<file path="src/rtl/PARAMS_pkg.sv">
// Shared constants and the instruction-queue entry type for the fetch front end.
// Latency: none (declarations only).
// Backpressure: not applicable.
package PARAMS_pkg;

    localparam int INSTR_SIZE = 32;

    // Boot vector used as the default reset PC.
    localparam logic [INSTR_SIZE-1:0] BOOT_ADDR = 32'h0000_0000;

    // Instruction presented to decode whenever the queue head is not valid (addi x0,x0,0).
    localparam logic [INSTR_SIZE-1:0] NOP_INSTR = 32'h0000_0013;

    // One queue slot: the fetched word together with the PC it was fetched from.
    typedef struct packed {
        logic [INSTR_SIZE-1:0] instr;
        logic [INSTR_SIZE-1:0] pc;
    } queue_entry_t;

endpackage

</file>
<file path="src/rtl/fetch_fifo.sv">
// Generic circular FIFO with flush and occupancy count; head is read straight from storage.
// Latency: a push at edge N is visible on head_o after edge N (no write-to-read bypass).
// Backpressure: push is ignored when full unless a pop occurs in the same cycle; pop is ignored when empty.
module fetch_fifo #(
    parameter int  DEPTH   = 4,
    parameter type ENTRY_T = logic [63:0]
) (
    input  logic                     clk,
    input  logic                     reset,
    input  logic                     push_i,
    input  ENTRY_T                   push_dat_i,
    input  logic                     pop_i,
    input  logic                     flush_i,
    output ENTRY_T                   head_o,
    output logic                     full_o,
    output logic                     empty_o,
    output logic [$clog2(DEPTH):0]   count_o
);

    // DEPTH is a power of two, so the pointers wrap for free.
    localparam int AW = $clog2(DEPTH);
    localparam int CW = AW + 1;

    ENTRY_T          mem_q [DEPTH];
    logic [AW-1:0]   rd_ptr_q, rd_ptr_d;
    logic [AW-1:0]   wr_ptr_q, wr_ptr_d;
    logic [CW-1:0]   count_q, count_d;
    logic            push_ok, pop_ok;

    assign full_o  = (count_q == CW'(DEPTH));
    assign empty_o = (count_q == '0);
    assign count_o = count_q;
    assign head_o  = mem_q[rd_ptr_q];

    // Next pointers and occupancy; flush empties the queue and wins over push/pop.
    always_comb begin
        pop_ok   = pop_i && !empty_o;
        push_ok  = push_i && (!full_o || pop_ok);
        rd_ptr_d = rd_ptr_q;
        wr_ptr_d = wr_ptr_q;
        count_d  = count_q;
        if (flush_i) begin
            rd_ptr_d = '0;
            wr_ptr_d = '0;
            count_d  = '0;
        end else begin
            if (pop_ok) begin
                rd_ptr_d = rd_ptr_q + AW'(1);
            end
            if (push_ok) begin
                wr_ptr_d = wr_ptr_q + AW'(1);
            end
            case ({push_ok, pop_ok})
                2'b10:   count_d = count_q + CW'(1);
                2'b01:   count_d = count_q - CW'(1);
                default: count_d = count_q;
            endcase
        end
    end

    // Pointer and count registers.
    always_ff @(posedge clk or posedge reset) begin
        if (reset) begin
            rd_ptr_q <= '0;
            wr_ptr_q <= '0;
            count_q  <= '0;
        end else begin
            rd_ptr_q <= rd_ptr_d;
            wr_ptr_q <= wr_ptr_d;
            count_q  <= count_d;
        end
    end

    // Entry storage; contents are don't-care while the slot is not occupied.
    always_ff @(posedge clk) begin
        if (push_ok && !flush_i) begin
            mem_q[wr_ptr_q] <= push_dat_i;
        end
    end

endmodule

</file>
<file path="src/rtl/fetch_prefetch_unit.sv">
// Instruction prefetch: issues in-order fetches and queues returned words with their PC for decode.
// Latency: a response is visible on instr/instr_valid one cycle after it is accepted (no bypass).
// Backpressure: requests are credit-limited so queued + in-flight never exceeds QUEUE_DEPTH; decode stalls via instr_ready.
module fetch_prefetch_unit #(
    parameter int                    INSTR_SIZE  = PARAMS_pkg::INSTR_SIZE,
    parameter int                    QUEUE_DEPTH = 4,
    parameter logic [INSTR_SIZE-1:0] RESET_PC    = INSTR_SIZE'(PARAMS_pkg::BOOT_ADDR)
) (
    input  logic                  clk,
    input  logic                  reset,
    input  logic                  jump_valid,
    input  logic [INSTR_SIZE-1:0] pc_jump,
    output logic                  imem_req_valid,
    input  logic                  imem_req_ready,
    output logic [INSTR_SIZE-1:0] imem_req_addr,
    input  logic                  imem_rsp_valid,
    input  logic [INSTR_SIZE-1:0] imem_rsp_data,
    output logic                  instr_valid,
    input  logic                  instr_ready,
    output logic [INSTR_SIZE-1:0] instr,
    output logic [INSTR_SIZE-1:0] pc_actual
);

    // INSTR_SIZE must match the package width, since queue entries use the package struct.
    // QUEUE_DEPTH must be a power of two and at least 2.
    localparam int CW = $clog2(QUEUE_DEPTH) + 1;
    typedef PARAMS_pkg::queue_entry_t entry_t;

    logic [INSTR_SIZE-1:0] fetch_pc_q, fetch_pc_d;
    logic [INSTR_SIZE-1:0] rsp_pc_q, rsp_pc_d;
    logic [CW-1:0]         outstanding_q, outstanding_d;
    logic [CW-1:0]         drop_q, drop_d;
    logic [CW:0]           credit_sum;
    logic                  req_fire;
    logic                  q_push, q_pop, q_full, q_empty;
    logic [CW-1:0]         q_count;
    entry_t                q_push_dat, q_head;

    // Every in-flight request owns a queue slot, so a response can always be pushed.
    assign credit_sum     = {1'b0, q_count} + {1'b0, outstanding_q};
    assign imem_req_valid = !reset && !jump_valid && !q_full
                            && (credit_sum < (CW+1)'(QUEUE_DEPTH));
    assign imem_req_addr  = fetch_pc_q;
    assign req_fire       = imem_req_valid && imem_req_ready;

    // The head is hidden during a redirect cycle because the queue is about to be flushed.
    assign instr_valid = !q_empty && !jump_valid;
    assign q_pop       = instr_valid && instr_ready;
    assign instr       = instr_valid ? q_head.instr : PARAMS_pkg::NOP_INSTR;
    assign pc_actual   = instr_valid ? q_head.pc : rsp_pc_q;

    // Next-state for PCs, in-flight count, stale-response count and queue push.
    always_comb begin
        fetch_pc_d       = fetch_pc_q;
        rsp_pc_d         = rsp_pc_q;
        outstanding_d    = outstanding_q;
        drop_d           = drop_q;
        q_push           = 1'b0;
        q_push_dat.instr = imem_rsp_data;
        q_push_dat.pc    = rsp_pc_q;

        case ({req_fire, imem_rsp_valid})
            2'b10:   outstanding_d = outstanding_q + CW'(1);
            2'b01:   outstanding_d = outstanding_q - CW'(1);
            default: outstanding_d = outstanding_q;
        endcase

        if (req_fire) begin
            fetch_pc_d = fetch_pc_q + INSTR_SIZE'(4);
        end

        if (jump_valid) begin
            // No request fires in a jump cycle, so everything still in flight is stale,
            // including requests already marked for dropping by an earlier jump.
            fetch_pc_d = pc_jump;
            rsp_pc_d   = pc_jump;
            drop_d     = outstanding_d;
        end else if (imem_rsp_valid) begin
            if (drop_q != '0) begin
                drop_d = drop_q - CW'(1);
            end else begin
                q_push   = 1'b1;
                rsp_pc_d = rsp_pc_q + INSTR_SIZE'(4);
            end
        end
    end

    // State registers.
    always_ff @(posedge clk or posedge reset) begin
        if (reset) begin
            fetch_pc_q    <= RESET_PC;
            rsp_pc_q      <= RESET_PC;
            outstanding_q <= '0;
            drop_q        <= '0;
        end else begin
            fetch_pc_q    <= fetch_pc_d;
            rsp_pc_q      <= rsp_pc_d;
            outstanding_q <= outstanding_d;
            drop_q        <= drop_d;
        end
    end

    fetch_fifo #(
        .DEPTH   (QUEUE_DEPTH),
        .ENTRY_T (entry_t)
    ) u_queue (
        .clk        (clk),
        .reset      (reset),
        .push_i     (q_push),
        .push_dat_i (q_push_dat),
        .pop_i      (q_pop),
        .flush_i    (jump_valid),
        .head_o     (q_head),
        .full_o     (q_full),
        .empty_o    (q_empty),
        .count_o    (q_count)
    );

endmodule
</file>
<file path="config.mk">
export PLATFORM = asap7
export DESIGN_NAME = fetch_prefetch_unit
export DESIGN_NICKNAME = d
export VERILOG_FILES = /design/src/rtl/PARAMS_pkg.sv /design/src/rtl/fetch_fifo.sv /design/src/rtl/fetch_prefetch_unit.sv
export SDC_FILE = /design/constraint.sdc
export NUM_CORES = 1
export LEC_CHECK = 0
export BUFFER_PORTS_ARGS = -buffer_cell BUFx2_ASAP7_75t_R
export CORE_ASPECT_RATIO = 0.9
export CORE_UTILIZATION = 40
export CORNER = BC
export DETAILED_ROUTE_END_ITERATION = 10
export SYNTH_ARGS = -nofsm -noshare
export SYNTH_HDL_FRONTEND = slang
export SYNTH_SLANG_ARGS = --single-unit
</file>
<file path="constraint.sdc">
# times in ps, capacitances in fF
create_clock -name clk -period 470 [get_ports clk]
set_input_delay 70.5 -clock clk [delete_from_list [all_inputs] [get_ports clk]]
set_output_delay 70.5 -clock clk [all_outputs]
set_load 5 [all_outputs]
</file>
<file path="asap7_excerpts/config.mk">
# Some lines of asap7/config.mk
# The design's config.mk overrides what is set with ?=.
export DONT_USE_CELLS          = *x1p*_ASAP7* *xp*_ASAP7*
export DONT_USE_CELLS          += SDF* ICG*
export PLACE_DENSITY ?= 0.60
export MIN_ROUTING_LAYER       ?= M2
export MIN_CLK_ROUTING_LAYER   ?= M4
export MAX_ROUTING_LAYER       ?= M7
</file>
<file path="asap7_excerpts/tech.lef">
# Some lines of asap7/lef/asap7_tech_1x_201209.lef
LAYER M2
  TYPE ROUTING ;
  DIRECTION HORIZONTAL ;
  WIDTH 0.018 ;
  PITCH 0.045 0.036 ;
END M2
LAYER M3
  TYPE ROUTING ;
  DIRECTION VERTICAL ;
  PITCH 0.036 ;
  WIDTH 0.018 ;
END M3
LAYER M4
  TYPE ROUTING ;
  DIRECTION HORIZONTAL ;
  PITCH 0.048 ;
  WIDTH 0.024 ;
END M4
LAYER M5
  TYPE ROUTING ;
  DIRECTION VERTICAL ;
  PITCH 0.048 ;
  WIDTH 0.024 ;
END M5
LAYER M6
  TYPE ROUTING ;
  DIRECTION HORIZONTAL ;
  PITCH 0.064 ;
  WIDTH 0.032 ;
END M6
LAYER M7
  TYPE ROUTING ;
  DIRECTION VERTICAL ;
  PITCH 0.064 ;
  WIDTH 0.032 ;
  TYPE ROUTING ;
  DIRECTION VERTICAL ;
END M7
# Some lines of asap7/lef/asap7sc7p5t_28_R_1x_220121a.lef
SITE asap7sc7p5t
  CLASS CORE ;
  SIZE 0.054 BY 0.270 ;
END asap7sc7p5t
</file>
<file path="asap7_excerpts/setRC.tcl">
# Some lines of asap7/setRC.tcl
# Resistance in kohm and capacitance in fF, per um of wire. Final timing uses extracted values instead.
set_layer_rc -layer M2 -resistance 4.62311E-02 -capacitance 1.84542E-01
set_layer_rc -layer M3 -resistance 3.63251E-02 -capacitance 1.53955E-01
set_layer_rc -layer M4 -resistance 2.03083E-02 -capacitance 1.89434E-01
set_layer_rc -layer M5 -resistance 1.93005E-02 -capacitance 1.71593E-01
set_layer_rc -layer M6 -resistance 1.18619E-02 -capacitance 1.76146E-01
set_layer_rc -layer M7 -resistance 1.25311E-02 -capacitance 1.47030E-01
set_wire_rc -signal -resistance 3.23151E-02 -capacitance 1.73323E-01
set_wire_rc -clock -resistance 5.13971E-02 -capacitance 1.44549E-01
</file>
<file path="asap7_excerpts/cells.lib">
/* Excerpt of the cell library that the flow read, with its values unchanged. It holds, for a
   selection of cell families, the type with the most total area after synthesis. It also covers
   part of the worst setup path after layout. Delay tables are given for some arcs of that path. Of
   an arc's conditions, only those that set its delay on the path are kept. Units and nominal
   conditions, the same in each file, are given once. Other cells, attributes and tables are
   omitted. */
/* asap7/lib/NLDM/asap7sc7p5t_AO_RVT_FF_nldm_211120.lib.gz */
library (asap7sc7p5t_AO_RVT_FF_nldm_211120) {
  delay_model : table_lookup;
  capacitive_load_unit (1,ff);
  leakage_power_unit : "1pW";
  time_unit : "1ps";
  voltage_unit : "1V";
  nom_temperature : 0;
  nom_voltage : 0.77;
  operating_conditions (PVT_0P77V_0C) {
    process : 1;
    temperature : 0;
    voltage : 0.77;
  }
  cell (AO21x1_ASAP7_75t_R) {
    area : 0.08748;
    leakage_power () {
      value : 82.0151;
    }
    pin (Y) {
      direction : output;
      function : "(A1 * A2) + (B)";
    }
    pin (A1) {
      direction : input;
      capacitance : 0.620008;
    }
    pin (A2) {
      direction : input;
      capacitance : 0.634173;
    }
    pin (B) {
      direction : input;
      capacitance : 0.634463;
    }
  }
}
/* asap7/lib/NLDM/asap7sc7p5t_INVBUF_RVT_FF_nldm_220122.lib.gz */
library (asap7sc7p5t_INVBUF_RVT_FF_nldm_211120) {
  lu_table_template (delay_template_7x7_x1) {
    variable_1 : input_net_transition;
    variable_2 : total_output_net_capacitance;
  }
  cell (BUFx6f_ASAP7_75t_R) {
    area : 0.1458;
    pin (Y) {
      direction : output;
      function : "A";
      timing () {
        related_pin : "A";
        timing_sense : positive_unate;
        timing_type : combinational;
        cell_fall (delay_template_7x7_x1) {
          index_1 ("5, 10, 20, 40, 80, 160, 320");
          index_2 ("2.88, 5.76, 11.52, 23.04, 46.08, 92.16, 184.32");
          values ( \
            "11.6621, 13.293, 16.0337, 20.8956, 30.1405, 48.369, 84.7359", \
            "13.3651, 14.9841, 17.745, 22.5971, 31.841, 50.0699, 86.4332", \
            "16.4406, 18.0847, 20.795, 25.6444, 34.9128, 53.1437, 89.5148", \
            "20.8547, 22.59, 25.426, 30.38, 39.6808, 57.9089, 94.2168", \
            "27.0463, 28.9333, 31.9833, 37.1106, 46.4456, 64.7215, 101.006", \
            "35.7222, 37.8226, 41.1084, 46.4533, 55.8543, 74.0139, 110.301", \
            "48.2373, 50.5824, 54.2681, 60.1279, 69.7688, 87.9994, 124.265" \
          );
        }
      }
    }
    pin (A) {
      direction : input;
      capacitance : 1.33316;
    }
  }
  cell (INVx1_ASAP7_75t_R) {
    area : 0.04374;
    pin (Y) {
      direction : output;
      function : "!A";
      timing () {
        related_pin : "A";
        timing_sense : negative_unate;
        timing_type : combinational;
        cell_fall (delay_template_7x7_x1) {
          index_1 ("5, 10, 20, 40, 80, 160, 320");
          index_2 ("0.72, 1.44, 2.88, 5.76, 11.52, 23.04, 46.08");
          values ( \
            "4.69356, 6.37879, 9.72935, 16.3992, 29.7051, 56.2699, 109.458", \
            "5.91043, 7.93671, 11.3697, 17.9746, 31.2557, 57.8164, 110.967", \
            "7.4414, 10.1602, 14.3589, 21.2492, 34.4354, 61.0358, 114.182", \
            "9.35102, 13.0167, 18.6943, 27.2499, 40.9069, 67.4718, 120.526", \
            "11.6061, 16.525, 24.021, 35.6269, 53.035, 80.1167, 133.667", \
            "14.0438, 20.6049, 30.6629, 45.8437, 69.4384, 104.651, 159.314", \
            "15.9662, 24.7547, 38.2493, 58.9832, 90.5531, 137.12, 207.424" \
          );
        }
      }
    }
    pin (A) {
      direction : input;
      capacitance : 0.683716;
    }
  }
}
/* asap7/lib/NLDM/asap7sc7p5t_OA_RVT_FF_nldm_211120.lib.gz */
library (asap7sc7p5t_OA_RVT_FF_nldm_211120) {
  lu_table_template (delay_template_7x7_x1) {
    variable_1 : input_net_transition;
    variable_2 : total_output_net_capacitance;
  }
  cell (OA211x2_ASAP7_75t_R) {
    area : 0.11664;
    pin (Y) {
      direction : output;
      function : "(A1 * B * C) + (A2 * B * C)";
      timing () {
        related_pin : "B";
        timing_sense : positive_unate;
        timing_type : combinational;
        when : "(A1 * !A2 * C)";
        cell_rise (delay_template_7x7_x1) {
          index_1 ("5, 10, 20, 40, 80, 160, 320");
          index_2 ("1.44, 2.88, 5.76, 11.52, 23.04, 46.08, 92.16");
          values ( \
            "19.9853, 22.859, 27.6357, 35.9594, 51.4934, 81.8854, 142.439", \
            "21.0047, 23.8775, 28.6563, 36.9866, 52.5196, 82.9174, 143.468", \
            "23.1398, 26.0131, 30.7879, 39.1017, 54.6335, 85.0333, 145.587", \
            "26.4805, 29.3783, 34.2161, 42.6223, 58.17, 88.5883, 149.136", \
            "31.1731, 34.1676, 39.0616, 47.5133, 63.1819, 93.7542, 154.264", \
            "36.3598, 39.571, 44.6272, 53.0895, 68.7343, 99.3143, 159.993", \
            "40.5788, 44.1709, 49.7275, 58.5501, 74.2858, 104.497, 165.414" \
          );
        }
      }
    }
    pin (A1) {
      direction : input;
      capacitance : 0.541166;
    }
    pin (A2) {
      direction : input;
      capacitance : 0.570419;
    }
    pin (B) {
      direction : input;
      capacitance : 0.437017;
    }
    pin (C) {
      direction : input;
      capacitance : 0.447261;
    }
  }
}
/* asap7/lib/NLDM/asap7sc7p5t_SIMPLE_RVT_FF_nldm_211120.lib.gz */
library (asap7sc7p5t_SIMPLE_RVT_FF_nldm_250407) {
  cell (AND2x2_ASAP7_75t_R) {
    area : 0.08748;
    cell_leakage_power : 91.3895;
    leakage_power () {
      value : 91.3895;
    }
    pin (Y) {
      direction : output;
      function : "(A * B)";
    }
    pin (A) {
      direction : input;
      capacitance : 0.565527;
    }
    pin (B) {
      direction : input;
      capacitance : 0.577011;
    }
  }
}
/* asap7/lib/NLDM/asap7sc7p5t_SEQ_RVT_FF_nldm_220123.lib */
library (asap7sc7p5t_SEQ_RVT_FF_nldm_220123) {
  cell (DFFHQNx1_ASAP7_75t_R) {
    area : 0.2916;
    leakage_power () {
      value : 150.698;
    }
    pin (QN) {
      direction : output;
      function : "IQN";
    }
    pin (CLK) {
      direction : input;
      capacitance : 0.52201;
    }
    pin (D) {
      direction : input;
      capacitance : 0.62135;
    }
    ff (IQN,IQNN) {
      clocked_on : "CLK";
      next_state : "!D";
    }
  }
}
</file>
; ---- Word level (Yosys, flattened, before mapping)
; Memory sizes are Yosys's and may differ from the RTL's.
; Cells that the tools add are included.
[totals]
reg_bits = 77
ram_bits = 256
in_bits = 70
out_inout_bits = 98
wordCells = 71
memories = 1
[memory_table]
columns = name, words, word_bits, read_ports, rd_ports_with_merged_regs, write_ports, line_no
row1 = u_queue.mem_q, 4, 64, 1, 0, 1, fetch_fifo.sv:24  ; ENTRY_T mem_q [DEPTH];
[op_classes]
addsub = 10
magnitude_cmp = 1
eq_ne = 6
mux = 22
reduce_logical = 24
[ops]
columns = op, n
row1 = 2-to-1 mux 32 bit, 7
row2 = adder 32 x 3 -> 32 bit (second input constant), 2
row3 = 2-to-1 mux 3 bit, 4
row4 = one-hot mux 3 bit (2 select lines), 2
row5 = nonzero test 2 bit, 5
row6 = logical AND 1 bit, 9
row7 = subtractor 3 x 1 -> 3 bit (second input constant), 3
row8 = 2-to-1 mux 2 bit, 4
row9 = adder 3 x 1 -> 3 bit (second input constant), 2
row10 = nonzero test 3 bit, 2
row11 = 2-to-1 mux 1 bit, 5
row12 = adder 2 x 1 -> 2 bit (second input constant), 2
row13 = adder 3 x 3 -> 4 bit, 1
row14 = == test 2 x 1 -> 1 bit (second input constant), 2
row15 = == test 2 bit (second input constant), 2
row16 = zero test 1 bit, 4
row17 = less-than comparator 4 x 3 -> 1 bit (second input constant), 1
row18 = AND reduction 2 bit, 2
row19 = == test 3 bit (second input constant), 1
row20 = zero test 3 bit, 1
row21 = inequality test 2 bit (second input constant), 1
row22 = logical OR 1 bit, 1

; ---- Logic depth before layout (Yosys ltp)
[logic_depth]
depth_word = 10
ltp_mapped = 10

; ---- Cells and area by module
; A second synthesis with hierarchy kept.
[unflattened]
cells_unflattened = 2066
hier_area_um2 = 258.708
[by_module_without_submodules]
columns = mod, n_inst, cells_each, area_per_inst_um2
row1 = fetch_fifo, 1, 1495, 188.621
row2 = fetch_prefetch_unit, 1, 571, 70.086

; ---- Worst setup path before layout
; Ideal clock, no wire load.
[synth_timing]
path_type = register to output
startpoint = register u_queue.count_q[0] (netlist: u_queue.count_o[0])
endpoint = output port instr[22]
arrival_ps = 211.5
slack_ps = 188.0
stages_incl_launch_ff = 9
n_path_buf = 4
path_cell_list = DFFASRHQNx1 BUFx3 AND3x1 OR2x2 BUFx2 INVx1 BUFx2 BUFx2 OA21x2
[synth_via]
elab_chain_len = 4
[synth_lines]
columns = item, line_no
row1 = "start, declared", fetch_fifo.sv:27  ; logic [CW-1:0] count_q, count_d;
row2 = "start signal, assigned", fetch_fifo.sv:70  ; count_q <= count_d;
row3 = zero test 3 bit, fetch_fifo.sv:31  ; assign empty_o = (count_q == '0);
row4 = zero test 1 bit, fetch_prefetch_unit.sv:47  ; assign instr_valid = !q_empty && !jump_valid;
row5 = logical AND 1 bit, fetch_prefetch_unit.sv:47
row6 = net instr_valid, fetch_prefetch_unit.sv:18  ; output logic instr_valid,
row7 = 2-to-1 mux 32 bit, fetch_prefetch_unit.sv:49  ; assign instr = instr_valid ? q_head.instr : PARAMS_pkg::NOP_INSTR;
row8 = "end, declared", fetch_prefetch_unit.sv:20  ; output logic [INSTR_SIZE-1:0] instr,
; The timed path passes the listed nets, and every way through them passes these cells.

; ---- Final worst setup path
[layout_timing]
startpoint = register u_queue.rd_ptr_q[0]
endpoint = output port pc_actual[3]
[layout_via]
elab_chain_len = 2
[layout_lines]
columns = item, line_no
row1 = "start, declared", fetch_fifo.sv:25  ; logic [AW-1:0] rd_ptr_q, rd_ptr_d;
row2 = "start signal, assigned", fetch_fifo.sv:68  ; rd_ptr_q <= rd_ptr_d;
row3 = memory read (4 x 64 bit), -
row4 = 2-to-1 mux 32 bit, fetch_prefetch_unit.sv:50  ; assign pc_actual = instr_valid ? q_head.pc : rsp_pc_q;
row5 = "end, declared", fetch_prefetch_unit.sv:21  ; output logic [INSTR_SIZE-1:0] pc_actual
; Every way passes these cells.

; ---- The excerpt's cells in the synthesized netlist
[synth_cell_usage]
columns = lib_cell, n, area_um2
row1 = DFFHQNx1, 256, 74.650
row2 = AO21x1, 211, 18.458
row3 = AND2x2, 193, 16.884
row4 = OA211x2, 140, 16.330
row5 = INVx1, 193, 8.442
row6 = BUFx6f, 5, 0.729
row7 = types not in the excerpt (32), 923, 111.216
row8 = all cells, 1921, 246.708

; ---- Slew, load and delay along the final worst setup path
; Loads are pin plus wire capacitance. Wire resistance can move a delay away from a plain table lookup.
[layout_launch]
path_type = register to output
launch_clk_at_ps = 66.0
[layout_path_arcs]
columns = lib_cell, pins, edges, wire_delay_in_ps, input_slew_ps, output_load_fF, arc_delay_ps, t_out_ps
row1 = DFFASRHQNx1, CLK -> QN, rise -> fall, 0.0, 13.4, 14.01, 79.8, 145.7
row2 = BUFx6f, A -> Y, fall -> fall, 1.8, 82.9, 65.70, 35.5, 183.1
row3 = NAND2x1, A -> Y, fall -> rise, 41.7, 141.9, 0.52, 28.4, 253.3
row4 = OA211x2, B -> Y, rise -> rise, 0.0, 28.2, 0.98, 23.6, 276.9
row5 = INVx1, A -> Y, rise -> fall, 0.1, 12.1, 0.55, 5.7, 282.7
row6 = OA211x2, B -> Y, fall -> fall, 0.0, 6.1, 1.36, 25.7, 308.4
row7 = AOI21x1, B -> Y, fall -> rise, 0.1, 13.8, 1.02, 10.8, 319.3
row8 = BUFx2, A -> Y, rise -> rise, 0.2, 24.2, 5.24, 23.3, 342.7
[layout_capture]
arrival_ps = 343.3
required_time_ps = 399.5
slack_ps = 56.2

==> out/metrics.csv <==
stage,metric,value,unit
floorplan,die_area,720,um2
worst_setup_path,cp_data_arrival_time,343,ps
run,drv_cap,0,
drt,vias,17000,
timing,finClkSkew,7.24,ps
yosys,synth.avg_cell_area,0.128,um2
worst_setup_path,path_cells,BUFx6f > NAND2x1 > OA211x2 > INVx1 > OA211x2 > AOI21x1 > BUFx2,
yosys,synthAdderAreaFrac,0.000827,
yosys,seq_area_frac_synth,0.418,
clocking,cts_resized,0,
clocking,clock_sinks,331,
timing,finalMaxSlewViolations,0,
yosys,synth-warning-count,1,
timing,min_period_over_period,0.880,
worst_setup_path,start_kind,flop,
worst_setup_path,worst-path-buf-inv,3,
yosys,synth_top_area_frac,0.303,
final_layout,final_core_util,0.439,
yosys,synth-xor-area-share,0.0177,
yosys,ys_top_cells_by_area,"DFFHQNx1 30%, DFFASRHQNx1 12%, AO21x1 7.5%",
timing,rsz0062_at_grt,false,
worst_setup_path,max_stage_delay,80,ps
floorplan,die_w,28.2,um
run_status,status,"finished, final reports clean",
clocking,hold_buffers,0,
final_layout,layout-drive-gt1-share,0.345,
worst_setup_path,endpoint_kind,output pin,
drt,drt-wirelength-per-cell,2.46,um
worst_setup_path,required,400,ps
power,p_per_area,12900,nW/um2
clocking,cts_max_level,1,
final_layout,syn_to_final_growth,8.08,%
final_layout,diodes,0,
timing,worst_slack,56.2,ps
place,dp_hpwl,3700,um
power,ir_drop,3470,uV
timing,relSlewSlack,0.151,
final_layout,final_common_cell,DFFHQNx1,
timing,max_freq,2420,MHz
timing,timing.hold.ws,15.9,ps
yosys,synth_comb_area_leader,compound AO/OA/AOI/OAI gates,
clocking,clockRootBuffer,BUFx8,
drt,drt_iter0_drc,338,
clocking,clock_path_buffers,3,
min_path,min_path_type,in2reg,
drt,route.detailed.drc,0,
final_layout,nNetsFinal,2112,
timing,post-route-min-period,414,ps
place,io_buffers,167,
floorplan,initial_core_util,0.407,
global_routing,grt.total_usage,0.0908,
power,p_leak,172,nW
yosys,synth_ff_type,DFFHQNx1,
final_layout,instances_no_fill,2268,
yosys,synthCells,1921,
global_routing,grt_pass1_wl,8440,um
floorplan,die_h,25.6,um
clocking,cts_buffers,19,
place,gp_routability_congestion,0.548,
yosys,ys_seq_elements,331,
drt,avgViaCountPerCell,7.48,
global_routing,grt_pass1_vias,15300,
global_routing,grt_start_max_net_pins,91,
yosys,synthSimpleGateAreaFrac,0.213,
timing,fin_setup_tns,0,ps
global_routing,grt_overflow_total,0,
drt,routed_wl,5580,um
timing,worst_slew_pin_slew,272,ps
drt,final_antenna_net_count,0,
yosys,synth-compound-area-share,0.263,
place,post-place-ws,116,ps
floorplan,rows,86,
yosys,netlist_area,247,um2
place,dp_cells,2236,
floorplan,num_io_pins,168,
final_layout,final_cell_mix,"256 x DFFHQNx1, 211 x AO21x1, 193 x AND2x2, 192 x INVx1, 170 x NAND2x1",
drt,drtPass1Iterations,4,
yosys,synth_largest_area_cell,DFFHQNx1,
worst_setup_path,crit_path_frequent_cell,OA211x2,
worst_setup_path,slowest_stage,DFFASRHQNx1,
clocking,clk_pin_slew_worst_paths,16,ps
yosys,synth.distinct_cells,38,
clocking,cts_setup_buffers,0,
timing,hold_violations,0,
timing,setup_viol,0,
worst_setup_path,crit_fanout,72,
floorplan,core-area,607,um2
worst_setup_path,critPathTopFamily,flip-flops,
yosys,ys_async_sr_fraction,0.227,
clocking,cts_tree,done,
worst_setup_path,crit_type,reg2out,
clocking,clk_latency,69,ps
where the power goes:
group          switching (W)  internal (W)
combinational       0.000503      0.000521
sequential          0.000189       0.00136
clock               0.000389      0.000474
per-stage QoR:
stage / cell area (um2) / power [W]
6_report: 267 / 0.00343
5_1_grt: 267 / 0.00353
4_1_cts: 267 / 0.00345
3_5_place_dp: 258 / 0.00261
3_3_place_gp: 258 / 0.00260
2_1_floorplan: 250 / 0.00245
path summary, 6_finish.rpt:
| check | to | cells past startpoint | slack, ps | startpoint |
|---|---|---|---|---|
| max | pc_actual[3] | 7 | 56 | u_queue.rd_ptr_q[0] |
| min reg2reg | u_queue.mem_q[2][22] | 1 | 35 | u_queue.mem_q[2][22] |
| min in group asynchronous | rsp_pc_q[0] | 2 | 49 | reset |
| min | rsp_pc_q[4] | 2 | 16 | pc_jump[4] |
| max reg2reg | u_queue.mem_q[1][36] | 6 | 149 | drop_q[0] |
| max in group asynchronous | rsp_pc_q[15] | 2 | 352 | reset |
cells by family after synthesis:
group / count (synthesis)
AND/OR/NAND/NOR: 584
adder cells (fa/ha/maj): 1
flip-flops: 331
buffers and inverters: 364
AO/OA/AOI/OAI: 613
XOR/XNOR: 27
other: 1
final cells by class:
type	count	area, um2
multi-input cells	1225	122
fillers	3117	340
flip-flops and latches	331	103
clock inverters	3	0.452
inverters	194	8.51
tie cells	75	3.28
well taps	216	6.30
repair buffers	195	15.2
clock buffers	29	7.87
registers in the layout, summed over array words and instances, names as in the netlist:
signal / cells
drop_q: 3
rsp_pc_q: 31
outstanding_q: 3
u_queue.count_o: 3
u_queue.rd_ptr_q: 2
u_queue.wr_ptr_q: 2
imem_req_addr: 31
u_queue.mem_q: 256
cells in the mapped netlist (2+ instances only):
| master | n |
|---|---|
| DFFHQNx1 | 256 |
| AO21x1 | 211 |
| AND2x2 | 193 |
| INVx1 | 193 |
| NAND2x1 | 170 |
| BUFx2 | 141 |
| OA211x2 | 140 |
| AOI21x1 | 114 |
| OA21x2 | 92 |
| NOR2x1 | 76 |
| DFFASRHQNx1 | 75 |
| OR3x1 | 57 |
| OR4x1 | 23 |
| OR2x2 | 22 |
| OAI21x1 | 21 |
| BUFx3 | 20 |
| XNOR2x2 | 16 |
| AND3x1 | 14 |
| AO32x1 | 13 |
| OR5x1 | 10 |
| XOR2x2 | 8 |
| AND4x1 | 7 |
| AO221x1 | 7 |
| AO22x1 | 7 |
| AND5x1 | 5 |
| BUFx6f | 5 |
| BUFx4f | 4 |
| NOR3x1 | 4 |
| AOI211x1 | 3 |
| NAND3x1 | 3 |
| XNOR2x1 | 3 |
| OAI22x1 | 2 |
layer usage:
| metal | wire length, um | GRT usage |
|---|---|---|
| M2 | 2530 | 0.238 |
| M3 | 2510 | 0.171 |
| M4 | 425 | 0.0227 |
| M5 | 115 | 0.0119 |
| M6 | 0 | 0 |
| M7 | 0 | 0 |
Note: power is estimated with default switching activity, not from simulation.
